$ cat src/rtl/hazard_controller.sv
// Pipeline hazard controller: load-use stall, taken-branch flush and a multi-cycle
// MDU wait with timeout, plus saturating stall/flush cycle counters.
module hazard_controller #(
    parameter int MDU_TIMEOUT = 40,
    parameter int CNT_W       = 16
) (
    input  logic             clk,
    input  logic             rst_n,
    input  logic             MemRead_id_ex,
    input  logic [4:0]       Rt_id_ex,
    input  logic [4:0]       Rs_if_id,
    input  logic [4:0]       Rt_if_id,
    input  logic             uses_rt_if_id,
    input  logic             branch_taken_ex,
    input  logic             mdu_start_id,
    input  logic             mdu_done,
    output logic             PCWrite,
    output logic             IFIDWrite,
    output logic             IFID_flush,
    output logic             IDEX_bubble,
    output logic             mdu_go,
    output logic             mdu_timeout,
    output logic [CNT_W-1:0] stall_cycles,
    output logic [CNT_W-1:0] flush_cycles
);

    // state      | meaning
    // S_RUN      | normal flow; branch flush, load-use detect, MDU launch
    // S_LU_STALL | second cycle of a load-use stall; lu is not re-evaluated
    // S_MDU_WAIT | pipeline frozen until mdu_done or the wait limit
    typedef enum logic [1:0] {
        S_RUN      = 2'd0,
        S_LU_STALL = 2'd1,
        S_MDU_WAIT = 2'd2
    } state_t;

    localparam int WAIT_W = (MDU_TIMEOUT > 1) ? $clog2(MDU_TIMEOUT) : 1;
    localparam logic [WAIT_W-1:0] WAIT_LAST = WAIT_W'(MDU_TIMEOUT - 1);

    state_t             r_state;
    state_t             w_next;
    logic [WAIT_W-1:0]  r_wait_cnt;
    logic               r_mdu_go;
    logic               r_mdu_timeout;
    logic [CNT_W-1:0]   r_stall_cnt;
    logic [CNT_W-1:0]   r_flush_cnt;
    logic               w_lu;
    logic               w_pc_write;
    logic               w_ifid_write;
    logic               w_ifid_flush;
    logic               w_idex_bubble;
    logic               w_tmo_hit;

    assign w_lu = MemRead_id_ex && (Rt_id_ex != 5'd0) &&
                  ((Rt_id_ex == Rs_if_id) || (uses_rt_if_id && (Rt_id_ex == Rt_if_id)));

    always_comb begin
        w_next        = r_state;
        w_pc_write    = 1'b1;
        w_ifid_write  = 1'b1;
        w_ifid_flush  = 1'b0;
        w_idex_bubble = 1'b0;
        w_tmo_hit     = 1'b0;
        case (r_state)
            S_RUN: begin
                if (branch_taken_ex) begin
                    w_ifid_flush  = 1'b1;
                    w_idex_bubble = 1'b1;
                    w_next        = S_RUN;
                end else if (w_lu) begin
                    w_pc_write    = 1'b0;
                    w_ifid_write  = 1'b0;
                    w_idex_bubble = 1'b1;
                    w_next        = S_LU_STALL;
                end else if (mdu_start_id) begin
                    w_next = S_MDU_WAIT;
                end
            end
            S_LU_STALL: begin
                w_next = S_RUN;
                if (branch_taken_ex) begin
                    w_ifid_flush  = 1'b1;
                    w_idex_bubble = 1'b1;
                end else if (mdu_start_id) begin
                    w_next = S_MDU_WAIT;
                end
            end
            S_MDU_WAIT: begin
                if (mdu_done) begin
                    w_next = S_RUN;
                end else if (r_wait_cnt == WAIT_LAST) begin
                    w_next    = S_RUN;
                    w_tmo_hit = 1'b1;
                end else begin
                    w_pc_write    = 1'b0;
                    w_ifid_write  = 1'b0;
                    w_idex_bubble = 1'b1;
                end
            end
            default: w_next = S_RUN;
        endcase
        // Reset holds the front end frozen with a bubble, independent of state
        if (!rst_n) begin
            w_pc_write    = 1'b0;
            w_ifid_write  = 1'b0;
            w_ifid_flush  = 1'b0;
            w_idex_bubble = 1'b1;
        end
    end

    always_ff @(posedge clk or negedge rst_n) begin
        if (!rst_n) begin
            r_state       <= S_RUN;
            r_wait_cnt    <= '0;
            r_mdu_go      <= 1'b0;
            r_mdu_timeout <= 1'b0;
            r_stall_cnt   <= '0;
            r_flush_cnt   <= '0;
        end else begin
            r_state  <= w_next;
            r_mdu_go <= (w_next == S_MDU_WAIT) && (r_state != S_MDU_WAIT);
            if ((w_next == S_MDU_WAIT) && (r_state == S_MDU_WAIT)) begin
                r_wait_cnt <= r_wait_cnt + 1'b1;
            end else begin
                r_wait_cnt <= '0;
            end
            if (w_tmo_hit) begin
                r_mdu_timeout <= 1'b1;
            end
            if (!w_pc_write && (r_stall_cnt != {CNT_W{1'b1}})) begin
                r_stall_cnt <= r_stall_cnt + 1'b1;
            end
            if (w_ifid_flush && (r_flush_cnt != {CNT_W{1'b1}})) begin
                r_flush_cnt <= r_flush_cnt + 1'b1;
            end
        end
    end

    assign PCWrite      = w_pc_write;
    assign IFIDWrite    = w_ifid_write;
    assign IFID_flush   = w_ifid_flush;
    assign IDEX_bubble  = w_idex_bubble;
    assign mdu_go       = r_mdu_go;
    assign mdu_timeout  = r_mdu_timeout;
    assign stall_cycles = r_stall_cnt;
    assign flush_cycles = r_flush_cnt;

endmodule

$ cat config.mk
export PLATFORM = asap7
export DESIGN_NAME = hazard_controller
export DESIGN_NICKNAME = d
export VERILOG_FILES = /design/src/rtl/hazard_controller.sv
export SDC_FILE = /design/constraint.sdc
export NUM_CORES = 1
export LEC_CHECK = 0
export ABC_AREA = 1
export CORE_UTILIZATION = 40
export CORNER = BC
export DETAILED_ROUTE_END_ITERATION = 16
export DONT_BUFFER_PORTS = 1
export GPL_ROUTABILITY_DRIVEN = 0
export PLACE_DENSITY = 0.57
export SETUP_SLACK_MARGIN = 2.0
export SLEW_MARGIN = 20
export SYNTH_ARGS = -nofsm -noshare
export SYNTH_HDL_FRONTEND = slang
export SYNTH_SLANG_ARGS = --single-unit
$ cat constraint.sdc
# times in ps, capacitances in fF
create_clock -name clk -period 300 [get_ports clk]
set_clock_uncertainty 5 [all_clocks]
set_input_delay 90 -clock clk [delete_from_list [all_inputs] [get_ports clk]]
set_output_delay 90 -clock clk [all_outputs]
set_load 3 [all_outputs]
==> Word-level counts from Yosys, hierarchy flattened <==
Cells that the tools add are included.
{ "word_totals": {"memories": 0, "latchBits": 0, "ramBits": 0, "reg_bits": 42, "rom_bits": 0, "elab_cells": 56} }
{ "op_classes": {"shift": 0, "n_reduce_logical": 12, "bitwise_logic": 0, "n_eq_ne": 9, "n_mux": 26, "multipliers": 0, "div": 0, "n_lt_le_gt_ge": 0, "add_sub_neg": 3} }
{ "ops": {"columns": ["op", "n"], "rows": [
  ["16-bit by 1-bit adder with 16-bit output, second input constant", 2],
  ["16-bit != test, second input constant", 2],
  ["1-bit 2-to-1 mux", 15],
  ["2-bit 2-to-1 mux", 7],
  ["5-bit equality test", 2],
  ["1-bit logical AND", 7],
  ["6-bit by 1-bit adder with 6-bit output, second input constant", 1],
  ["6-bit equality test, second input constant", 1],
  ["6-bit 2-to-1 mux", 1],
  ["2-bit case mux with 3 select lines", 1],
  ["5-bit nonzero test", 1],
  ["2-bit equality test, second input constant", 2],
  ["1-bit case mux with 3 select lines", 1],
  ["2-bit by 1-bit equality test with 1-bit output, second input constant", 1],
  ["2-bit logical NOT", 1],
  ["2-bit != test, second input constant", 1],
  ["1-bit case mux with 2 select lines", 1],
  ["2-bit OR reduction", 1],
  ["1-bit logical NOT", 1],
  ["1-bit logical OR", 1]
]} }

==> Longest topological paths before layout <==
Gate-level depths: netlist of the first run.
{ "depth": {"depth_word": 10, "ltp_mapped": 11} }

==> Least setup slack after synthesis of the first run <==
OpenSTA, ideal clock, no wires.
{ "synth_path": {"path_kind": "input -> output", "startpoint": "in Rt_if_id[3]", "endpoint": "out PCWrite", "path_slack_ps": -22.6, "path_stages": 8, "arrival_time_ps": 227.6, "cell_sequence": "XNOR2x2 > AND2x2 > NAND3x1 > AOI21x1 > AOI21x1 > BUFx6f > BUFx4f > BUFx2"} }
{ "synth_between": {"elab_chain_cells": 8} }
{ "synth_rtl": {"columns": ["element", "line", "source"], "rows": [
  ["start: declaration", "12", "input logic [4:0] Rt_if_id,"],
  ["5-bit equality test", "55", "((Rt_id_ex == Rs_if_id) || (uses_rt_if_id && (Rt_id_ex == Rt_if_id)));"],
  ["1-bit logical AND", "55", null],
  ["1-bit logical OR", "55", null],
  ["1-bit logical AND", "54", "assign w_lu = MemRead_id_ex && (Rt_id_ex != 5'd0) &&"],
  ["1-bit 2-to-1 mux (2 in series)", null, null],
  ["1-bit case mux with 2 select lines", null, null],
  ["1-bit 2-to-1 mux", null, null],
  ["end: declaration", "17", "output logic PCWrite,"]
]} }
No other way between the ends.

==> Worst setup path in the final report of the first run <==
{ "layout_path": {"startpoint": "reg r_wait_cnt[0]", "endpoint": "out PCWrite"} }
{ "layout_between": {"elab_chain_cells": 5} }
{ "layout_rtl": {"columns": ["element", "line", "source"], "rows": [
  ["start: declaration", "42", "logic [WAIT_W-1:0] r_wait_cnt;"],
  ["start signal: assignment", "123", "r_wait_cnt <= r_wait_cnt + 1'b1;"],
  ["6-bit equality test", "91", "end else if (r_wait_cnt == WAIT_LAST) begin"],
  ["1-bit 2-to-1 mux (2 in series)", null, null],
  ["1-bit case mux with 2 select lines", null, null],
  ["1-bit 2-to-1 mux", null, null]
]} }
No other way between the ends.

==> results.py, run 1 <==
metrics = {
    "yosys": {
        "synth.top_cell.area_share_pct": 37.55,
        "seq_area_frac_synth_pct": 37.55,
        "ys_seq_elements": 42,
        "synth.distinct_cells": 35,
        "synthTopCellsByCount": "55 x INVx1, 42 x DFFASRHQNx1, 35 x OAI21x1, 29 x NOR2x1, 26 x XOR2x2",
        "async_flop_share_pct": 100.0,
        "syn_avg_cell_area_um2": 0.1418,
        "synth.most_common_cell": "INVx1",
        "synth_top_cell_by_area": "DFFASRHQNx1",
        "synth_flop_cell": "DFFASRHQNx1",
        "syn_area_um2": 42.40,
        "yosys_warnings": 1,
        "netlist_instances": 299,
        "synth_area_leaders": "DFFASRHQNx1 38%, XOR2x2 9.8%, OAI21x1 9.6%",
    },
    "floorplan": {
        "die_h_um": 12.30,
        "die_area_um2": 151.2,
        "pin_count": 60,
        "rows": 37,
        "dieWidth_um": 12.30,
        "initial_core_util_pct": 41.37,
        "coreArea_um2": 102.5,
    },
    "detailed_routing": {
        "top_layer": "M5",
        "first_pass_iters": 2,
        "vias": 2529,
        "drtAntennaViolNets": 0,
        "dr_wl_m3_um": 372,
        "route.detailed.drc": 0,
        "wl_um": 740,
        "vias_per_cell": 5.937,
        "wl_m4_um": 80,
        "drt_iter0_drc": 37,
        "routedWlPerCell_um": 1.737,
        "m2_length_um": 260,
    },
    "pwr": {
        "vdd_drop_max_mv": 5.001,
        "power_leakage_uw": 0.02373,
        "finalPower_uw": 851.2,
        "powerDensity_nw_per_um2": 18030,
    },
    "layout": {
        "nNetsFinal": 373,
        "n_antenna_cell": 0,
        "multi_input_area_um2": 22.86,
        "area.growth.synth_to_final_pct": 11.35,
        "seq_area_um2": 15.92,
        "final_cells": 426,
        "drive_above_1_share_pct": 23.01,
        "fillers": 563,
        "final_core_util_pct": 46.06,
    },
    "timing": {
        "worstMarginPinSlew_ps": 93.10,
        "hold_viol_final": 0,
        "maxSlewViolCount": 0,
        "setup_viol": 0,
        "min_period_ps": 295.4,
        "relSlewSlack_pct": 70.91,
        "finalCritPeriodShare_pct": 98.47,
        "timing.hold.ws_ps": 22.83,
        "rsz0062_at_grt": "yes",
        "finalSetupTns_ps": 0,
        "max_freq_mhz": 3385,
    },
    "worst_setup_path": {
        "critical_path_peak_fanout": 6,
        "rr_worst_depth": 8,
        "critPathLaunchType": "flip-flop",
        "end_kind": "output pin",
        "required_ps": 205,
        "path_class": "flip-flop to output pin",
        "critPathArrivalTime_ps": 200,
    },
    "global_route": {
        "grt_pass1_vias": 2564,
        "overflow": 0,
        "grt_max_degree": 45,
        "grt_pass1_wl_um": 1228,
        "grt.total_usage_pct": 6.359,
    },
    "cts": {
        "clkLatencyLatePin_ps": 41,
        "cts_tree": "built",
        "clkTransAtPathRegs_ps": 29,
        "cts_hold_buf": 0,
        "cts_made_buffers": 5,
        "htree_num_levels": 2,
        "cts_root_buf": "BUFx2",
        "cts_sinks": 42,
        "clock_path_buffers": 2,
    },
    "status": {
        "status": "completed",
    },
    "hold_path": {
        "hold_class": "input pin to async pin",
    },
    "run": {
        "maxCapViolations": 0,
    },
    "placed_design": {
        "dp_cells": 413,
        "hpwl_um": 579.2,
        "io_buffers": 0,
    },
}
==> cell type report <==
cell class,count,share of cell area (%)
multi-input combinational,189,48.42
sequential,42,33.72
inverter,60,5.775
tap,74,4.571
tie,42,3.891
timing repair buffer,11,2.162
clock buffer,6,1.143
clock inverter,2,0.3088
==> critical path, cell delays in order (launching register included) <==
cell,delay [ps]
DFFASRHQNx1,53
NOR2x2,13
NAND2x2,7
OR4x2,33
NAND2x2,12
NAND2x2,8
AOI21x1,11
BUFx6f,17
==> metal layers <==
| metal | global-route usage (%) | vias to the layer above |
|---|---|---|
| M1 | - | 991 |
| M2 | 12.24 | 1399 |
| M3 | 13.36 | 107 |
| M4 | 3.643 | 32 |
| M5 | 1.814 | 0 |
| M6 | 0 | 0 |
| M7 | 0 | - |
==> flip-flops by register name (all words and copies together), names as in the netlist <==
signal and cells:
mdu_timeout 1, r_wait_cnt 6, stall_cycles 16, r_state 2, mdu_go 1, flush_cycles 16
==> logic make-up (layout without fill, tap and decap cells) <==
logic type             count (synthesis)  after routing  synth area share [%]
AO/OA/AOI/OAI                         60             60                 16.57
XOR/XNOR                              29             29                 10.97
buffers and inverters                 67             79                 8.459
other                                  1             42                0.1032
AND/OR/NAND/NOR                      100            100                 26.34
flip-flops                            42             42                 37.55
==> cells in the final DEF, fill, tap and decap left out, drive strengths merged <==
| master | n |
|---|---|
| NAND3 | 8 |
| OAI22 | 1 |
| OR4 | 4 |
| AND2 | 5 |
| NAND2 | 23 |
| XOR2 | 26 |
| AO221 | 1 |
| AND3 | 17 |
| AOI211 | 1 |
| TIEHI | 42 |
| XNOR2 | 3 |
| AOI21 | 13 |
| INV | 62 |
| AO21 | 3 |
| OR3 | 1 |
| BUF | 17 |
| OR2 | 3 |
| NOR2 | 32 |
| OAI21 | 35 |
| OA21 | 4 |
| NOR3 | 7 |
| AOI22 | 2 |
| DFFASRHQN | 42 |
==> path summary, 6_finish.rpt <==
check                                             from                          end  slack, ps
min                                              rst_n         r_state[1]$_DFF_PN0_         23
max                            r_wait_cnt[0]$_DFF_PN0_                      PCWrite          5
max in group asynchronous                        rst_n  flush_cycles[2]$_DFFE_PN0P_        252
max reg2reg                flush_cycles[0]$_DFFE_PN0P_  flush_cycles[0]$_DFFE_PN0P_         47
min reg2reg                    mdu_timeout$_DFFE_PN0P_      mdu_timeout$_DFFE_PN0P_         33
min in group clk               mdu_timeout$_DFFE_PN0P_      mdu_timeout$_DFFE_PN0P_         33
==> report_power, final <==
part	internal, µW	switching [µW]	leakage, µW
Sequential	261	71.5	0.00472
Clock	41.5	73.6	0.000468
Combinational	158	246	0.0185
Total	460	391	0.0237
==> stage by stage <==
step	instance area, µm²	setup WS (ps)
2_1_floorplan	44.41	-12.32
3_3_place_gp	46.07	12.10
3_5_place_dp	46.07	13.08
4_1_cts	47.21	-2.871
5_1_grt	47.21	-5.904
6_report	47.21	4.591
==> timing repair <==
action | 4_1_cts | 5_1_grt
pin swaps | 4 | 2
gates resized for setup | 1 | 0
setup endpoints to repair | 3 | 3
setup buffers | 5 | 0
cloned | 0 | 0
Note: power is estimated with default switching activity, not from simulation.
==> inputs of run 2 (changes only) <==
MAX_ROUTING_LAYER = M5   (was default)
==> results.py, run 2 (synthesis gave the netlist of run 1 again) <==
metrics = {
    "timing": {
        "rsz0062_at_grt": "yes",
        "relSlewSlack_pct": 71.71,
        "worstMarginPinSlew_ps": 90.52,
        "hold_viol_final": 0,
        "finalCritPeriodShare_pct": 98.61,
        "maxSlewViolCount": 0,
        "setup_viol": 0,
        "timing.hold.ws_ps": 22.33,
        "max_freq_mhz": 3380,
        "finalWorstSetupSlack_ps": 4.179,
        "min_period_ps": 295.8,
    },
    "layout": {
        "fillers": 570,
        "area.growth.synth_to_final_pct": 11.93,
        "n_antenna_cell": 0,
        "layout_common_cells": "55 x INVx1, 42 x DFFASRHQNx1, 42 x TIEHIx1, 35 x OAI21x1, 29 x NOR2x1",
        "nNetsFinal": 374,
        "final_common_cell": "INVx1",
        "final_cells": 427,
        "drive_above_1_share_pct": 23.23,
    },
    "floorplan": {
        "coreArea_um2": 102.5,
        "die_area_um2": 151.2,
        "rows": 37,
        "initial_core_util_pct": 41.37,
        "pin_count": 60,
        "dieWidth_um": 12.30,
        "die_h_um": 12.30,
    },
    "worst_setup_path": {
        "crit_path_frequent_cell": "NAND2x2",
        "critical_path_peak_fanout": 6,
        "crit_path_top_delay_cell": "DFFASRHQNx1",
        "critPathArrivalTime_ps": 201,
        "r2r_slack_ps": 47,
        "required_ps": 205,
        "timing.rr.start": "r_state[1]$_DFF_PN0_",
        "end_kind": "output pin",
        "crit_chain": "NOR2x2 -> NAND2x2 -> OR4x2 -> NAND2x2 -> NAND2x2 -> AOI21x1 -> BUFx6f",
        "slowest_delay_ps": 54,
        "rr_worst_depth": 10,
        "path_class": "flip-flop to output pin",
        "critPathLaunchType": "flip-flop",
        "worstReg2RegEnd": "stall_cycles[12]$_DFFE_PN0P_",
    },
    "detailed_routing": {
        "route.detailed.drc": 0,
        "dr_wl_m3_um": 357,
        "wl_um": 737,
        "drtAntennaViolNets": 0,
        "m2_length_um": 269,
        "wl_m4_um": 77,
        "routedWlPerCell_um": 1.726,
        "first_pass_iters": 2,
        "drt_iter0_drc": 54,
        "vias_per_cell": 5.979,
        "vias": 2553,
    },
    "status": {
        "status": "completed",
    },
    "pwr": {
        "finalPower_uw": 869.9,
        "powerDensity_nw_per_um2": 18330,
        "vdd_drop_max_mv": 5.677,
        "power_leakage_uw": 0.02402,
    },
    "global_route": {
        "grt_pass1_vias": 2590,
        "grt_pass1_wl_um": 1218,
        "grt_max_degree": 45,
        "grt.total_usage_pct": 8.205,
        "overflow": 0,
    },
    "cts": {
        "cts_hold_buf": 0,
        "htree_num_levels": 2,
        "clkTransAtPathRegs_ps": 29,
        "cts_made_buffers": 5,
        "clock_path_buffers": 2,
        "cts_tree": "built",
        "cts_sinks": 42,
        "cts_root_buf": "BUFx2",
        "clkLatencyLatePin_ps": 41,
    },
    "hold_path": {
        "hold_class": "input pin to async pin",
    },
    "placed_design": {
        "hpwl_um": 572.3,
        "io_buffers": 0,
        "dp_cells": 413,
        "pre_cts_ws_ps": 12.01,
    },
    "run": {
        "maxCapViolations": 0,
    },
}
-- run 2: changes by cell type in the layout (fill, tap and decap cells not counted) --
cell,previous run,this run
BUFx3,10,11
INVx3,2,0
BUFx12,0,1
BUFx2,5,6
-- run 2: stage by stage --
step / setup TNS, ps / instance area, µm² / utilization [%]
2_1_floorplan: -12.32 / 44.41 / -
6_report: 0 / 47.46 / 46.30
3_5_place_dp: 0 / 46.07 / 44.95
4_1_cts: -6.596 / 47.37 / 46.22
5_1_grt: -13.64 / 47.46 / 46.30
3_3_place_gp: 0 / 46.07 / 44.95
-- run 2: layer usage --
metal / share of wire, % / track usage, % / up-vias
M2: 36 / 12.65 / 1401
M4: 10 / 3.350 / 34
M6: 0 / - / 0
M7: 0 / - / -
M3: 48 / 12.71 / 125
M1: - / - / 993
M5: 4.5 / 2.144 / 0
-- run 2: where the power goes --
part	leakage (µW)	switching, µW	internal, µW
Combinational	0.0187	245	158
Clock	0.000641	69.8	64.3
Sequential	0.00472	71.8	261
-- run 2: worst max-delay path by stage --
| stage | slack (ps) | end | start | depth (start not counted) |
|---|---|---|---|---|
| floorplan | -12 | PCWrite | Rs_if_id[2] | 9 |
| CTS | -3 | PCWrite | r_wait_cnt[0]$_DFF_PN0_ | 7 |
| global route | -6 | PCWrite | r_wait_cnt[0]$_DFF_PN0_ | 7 |
| detailed placement | 12 | stall_cycles[12]$_DFFE_PN0P_ | Rs_if_id[2] | 11 |
| global placement | 12 | stall_cycles[12]$_DFFE_PN0P_ | Rs_if_id[2] | 11 |
| finish | 4 | PCWrite | r_wait_cnt[1]$_DFF_PN0_ | 7 |
-- run 2: layout make-up --
type | instances | area (µm²) | area share, %
clock buffer | 8 | 0.8456 | 1.782
inverter | 60 | 2.726 | 5.745
multi-input combinational | 189 | 22.86 | 48.17
sequential | 42 | 15.92 | 33.55
tap | 74 | 2.158 | 4.547
tie | 42 | 1.837 | 3.871
timing repair buffer | 12 | 1.108 | 2.335
-- run 2: timing repair --
action                     CTS  global route
pin swaps                    4             2
hold endpoints to repair     0             0
setup buffers                5             1
setup endpoints to repair    3             3
gates resized for setup      1             0
-- run 2: critical path: cells and delay by family (launching register included) --
family / cells / cell delay, ps
buf+inv: 1 / 18
flops: 1 / 54
compound gates: 1 / 12
simple gates: 5 / 73
==> inputs of run 3 (changes only) <==
CELL_PAD_IN_SITES_DETAIL_PLACEMENT = 1   (was default)
CELL_PAD_IN_SITES_GLOBAL_PLACEMENT = 2   (was default)
CORE_UTILIZATION = 38   (was 40)
PLACE_DENSITY = 0.76   (was 0.57)
==> results.py, run 3 (synthesis gave the netlist of run 1 again) <==
metrics = {
    "timing": {
        "setup_viol": 0,
        "maxSlewViolCount": 0,
        "finalCritPeriodShare_pct": 99.81,
        "worstMarginPinSlew_ps": 91.07,
        "relSlewSlack_pct": 71.54,
        "max_freq_mhz": 3340,
        "finalWorstSetupSlack_ps": 0.5673,
        "hold_viol_final": 0,
        "min_period_ps": 299.4,
        "rsz0062_at_grt": "yes",
    },
    "floorplan": {
        "dieWidth_um": 12.56,
        "pin_count": 60,
        "die_h_um": 12.56,
        "die_area_um2": 157.8,
        "coreArea_um2": 108.0,
        "initial_core_util_pct": 39.24,
        "rows": 38,
    },
    "pwr": {
        "power_leakage_uw": 0.02327,
        "powerDensity_nw_per_um2": 17920,
        "clockPowerShare_pct": 12.4,
        "switching_share_pct": 46.38,
        "p_comb_share_pct": 47.9,
        "p_int_uw": 449.8,
        "power.switching_uw": 389.1,
        "vdd_drop_max_mv": 5.532,
        "p_seq_share_pct": 39.7,
    },
    "placed_design": {
        "io_buffers": 0,
        "pre_cts_ws_ps": 12.56,
        "hpwl_um": 605.1,
    },
    "global_route": {
        "grt_max_degree": 45,
        "grt_pass1_wl_um": 1298,
        "grt.total_usage_pct": 8.145,
        "overflow": 0,
        "grt_pass1_vias": 2550,
    },
    "cts": {
        "cts_root_buf": "BUFx2",
        "clkLatencyLatePin_ps": 41,
        "cts_hold_buf": 0,
        "clkTransAtPathRegs_ps": 29,
        "cts_sinks": 42,
        "clock_path_buffers": 2,
        "cts_made_buffers": 5,
        "htree_num_levels": 2,
        "cts_tree": "built",
    },
    "worst_setup_path": {
        "critPathArrivalTime_ps": 204,
        "critical_path_peak_fanout": 3,
        "end_kind": "output pin",
        "required_ps": 205,
        "path_class": "flip-flop to output pin",
        "critPathLaunchType": "flip-flop",
    },
    "detailed_routing": {
        "first_pass_iters": 2,
        "drt_iter0_drc": 31,
        "vias": 2584,
        "vias_per_cell": 6.094,
        "route.detailed.drc": 0,
        "routedWlPerCell_um": 1.861,
        "drtAntennaViolNets": 0,
        "wl_um": 789,
    },
    "layout": {
        "fillers": 687,
        "drive_above_1_share_pct": 22.13,
        "multi_input_area_um2": 22.86,
        "final_core_util_pct": 43.33,
        "n_antenna_cell": 0,
        "layout_common_cells": "55 x INVx1, 42 x DFFASRHQNx1, 42 x TIEHIx1, 35 x OAI21x1, 29 x NOR2x1",
        "seq_area_um2": 15.92,
        "nNetsFinal": 369,
        "area.growth.synth_to_final_pct": 10.42,
        "final_common_cell": "INVx1",
    },
    "status": {
        "status": "completed",
    },
    "run": {
        "maxCapViolations": 0,
    },
    "hold_path": {
        "hold_class": "input pin to async pin",
    },
}
[run 3: cell count changes in the layout (fill, tap and decap cells not counted), sizes merged]
cell	previous run	this run
INV	60	61
BUF	20	14
[run 3: layer usage]
layer / vias to the layer above / global-route usage [%] / routed length, µm
M7: - / - / 0
M6: 0 / - / 0
M5: 0 / 2.290 / 36
M4: 32 / 3.230 / 75
M3: 103 / 12.09 / 377
M2: 1465 / 13.19 / 299
M1: 984 / - / -
[run 3: metrics by stage]
stage / cells / TNS [ps] / area (µm²) / power, µW / hold WS, ps
floorplan: 340 / -12.32 / 44.41 / 715.0 / 30.85
global placement: 412 / 0 / 45.87 / 740.0 / 32.59
detailed placement: 412 / 0 / 45.87 / 745.7 / 32.89
CTS: 423 / -21.36 / 46.73 / 848.1 / 20.94
global route: 424 / -26.78 / 46.82 / 874.6 / 18.44
finish: 424 / 0 / 46.82 / 838.9 / 23.45
[run 3: worst paths after layout]
path	slack (ps)	cells past startpoint	start	end
max in group asynchronous	250	0	rst_n	stall_cycles[8]$_DFFE_PN0P_
worst max-delay path	0.6	6	r_wait_cnt[0]$_DFF_PN0_	IDEX_bubble
worst min register to register	33	1	mdu_timeout$_DFFE_PN0P_	mdu_timeout$_DFFE_PN0P_
min in group clk	33	1	mdu_timeout$_DFFE_PN0P_	mdu_timeout$_DFFE_PN0P_
worst min-delay path	23	0	rst_n	stall_cycles[0]$_DFFE_PN0P_
worst max register to register	43	9	r_wait_cnt[0]$_DFF_PN0_	stall_cycles[0]$_DFFE_PN0P_
[run 3: worst max-delay path, stage by stage (launching register included)]
cell and delay (ps):
DFFASRHQNx1 56, NOR2x2 14, NAND2x2 8, OR4x2 33, NAND2x2 12, NAND2x2 8, AO221x2 31
[run 3: layout make-up]
type | instances | share of cell area, %
multi-input combinational | 189 | 48.83
sequential | 42 | 34.01
inverter | 60 | 5.824
tap | 76 | 4.734
tie | 42 | 3.924
timing repair buffer | 7 | 1.433
clock buffer | 7 | 1.090
clock inverter | 1 | 0.1557
[run 3: timing repair]
item / 4_1_cts / 5_1_grt
gates resized for setup: 1 / 0
endpoints found under the hold margin: 0 / 0
endpoints found under the setup margin: 3 / 3
setup buffers: 3 / 1
pin swaps: 4 / 2
[run 3: power groups by stage]
| stage | Clock, µW | Combinational [µW] | Sequential [µW] |
|---|---|---|---|
| 2_1_floorplan | 0 | 382 | 333 |
| 3_3_place_gp | 0 | 401 | 339 |
| 3_5_place_dp | 0 | 406 | 340 |
| 4_1_cts | 107 | 407 | 334 |
| 5_1_grt | 112 | 423 | 339 |
| 6_report | 104 | 402 | 333 |
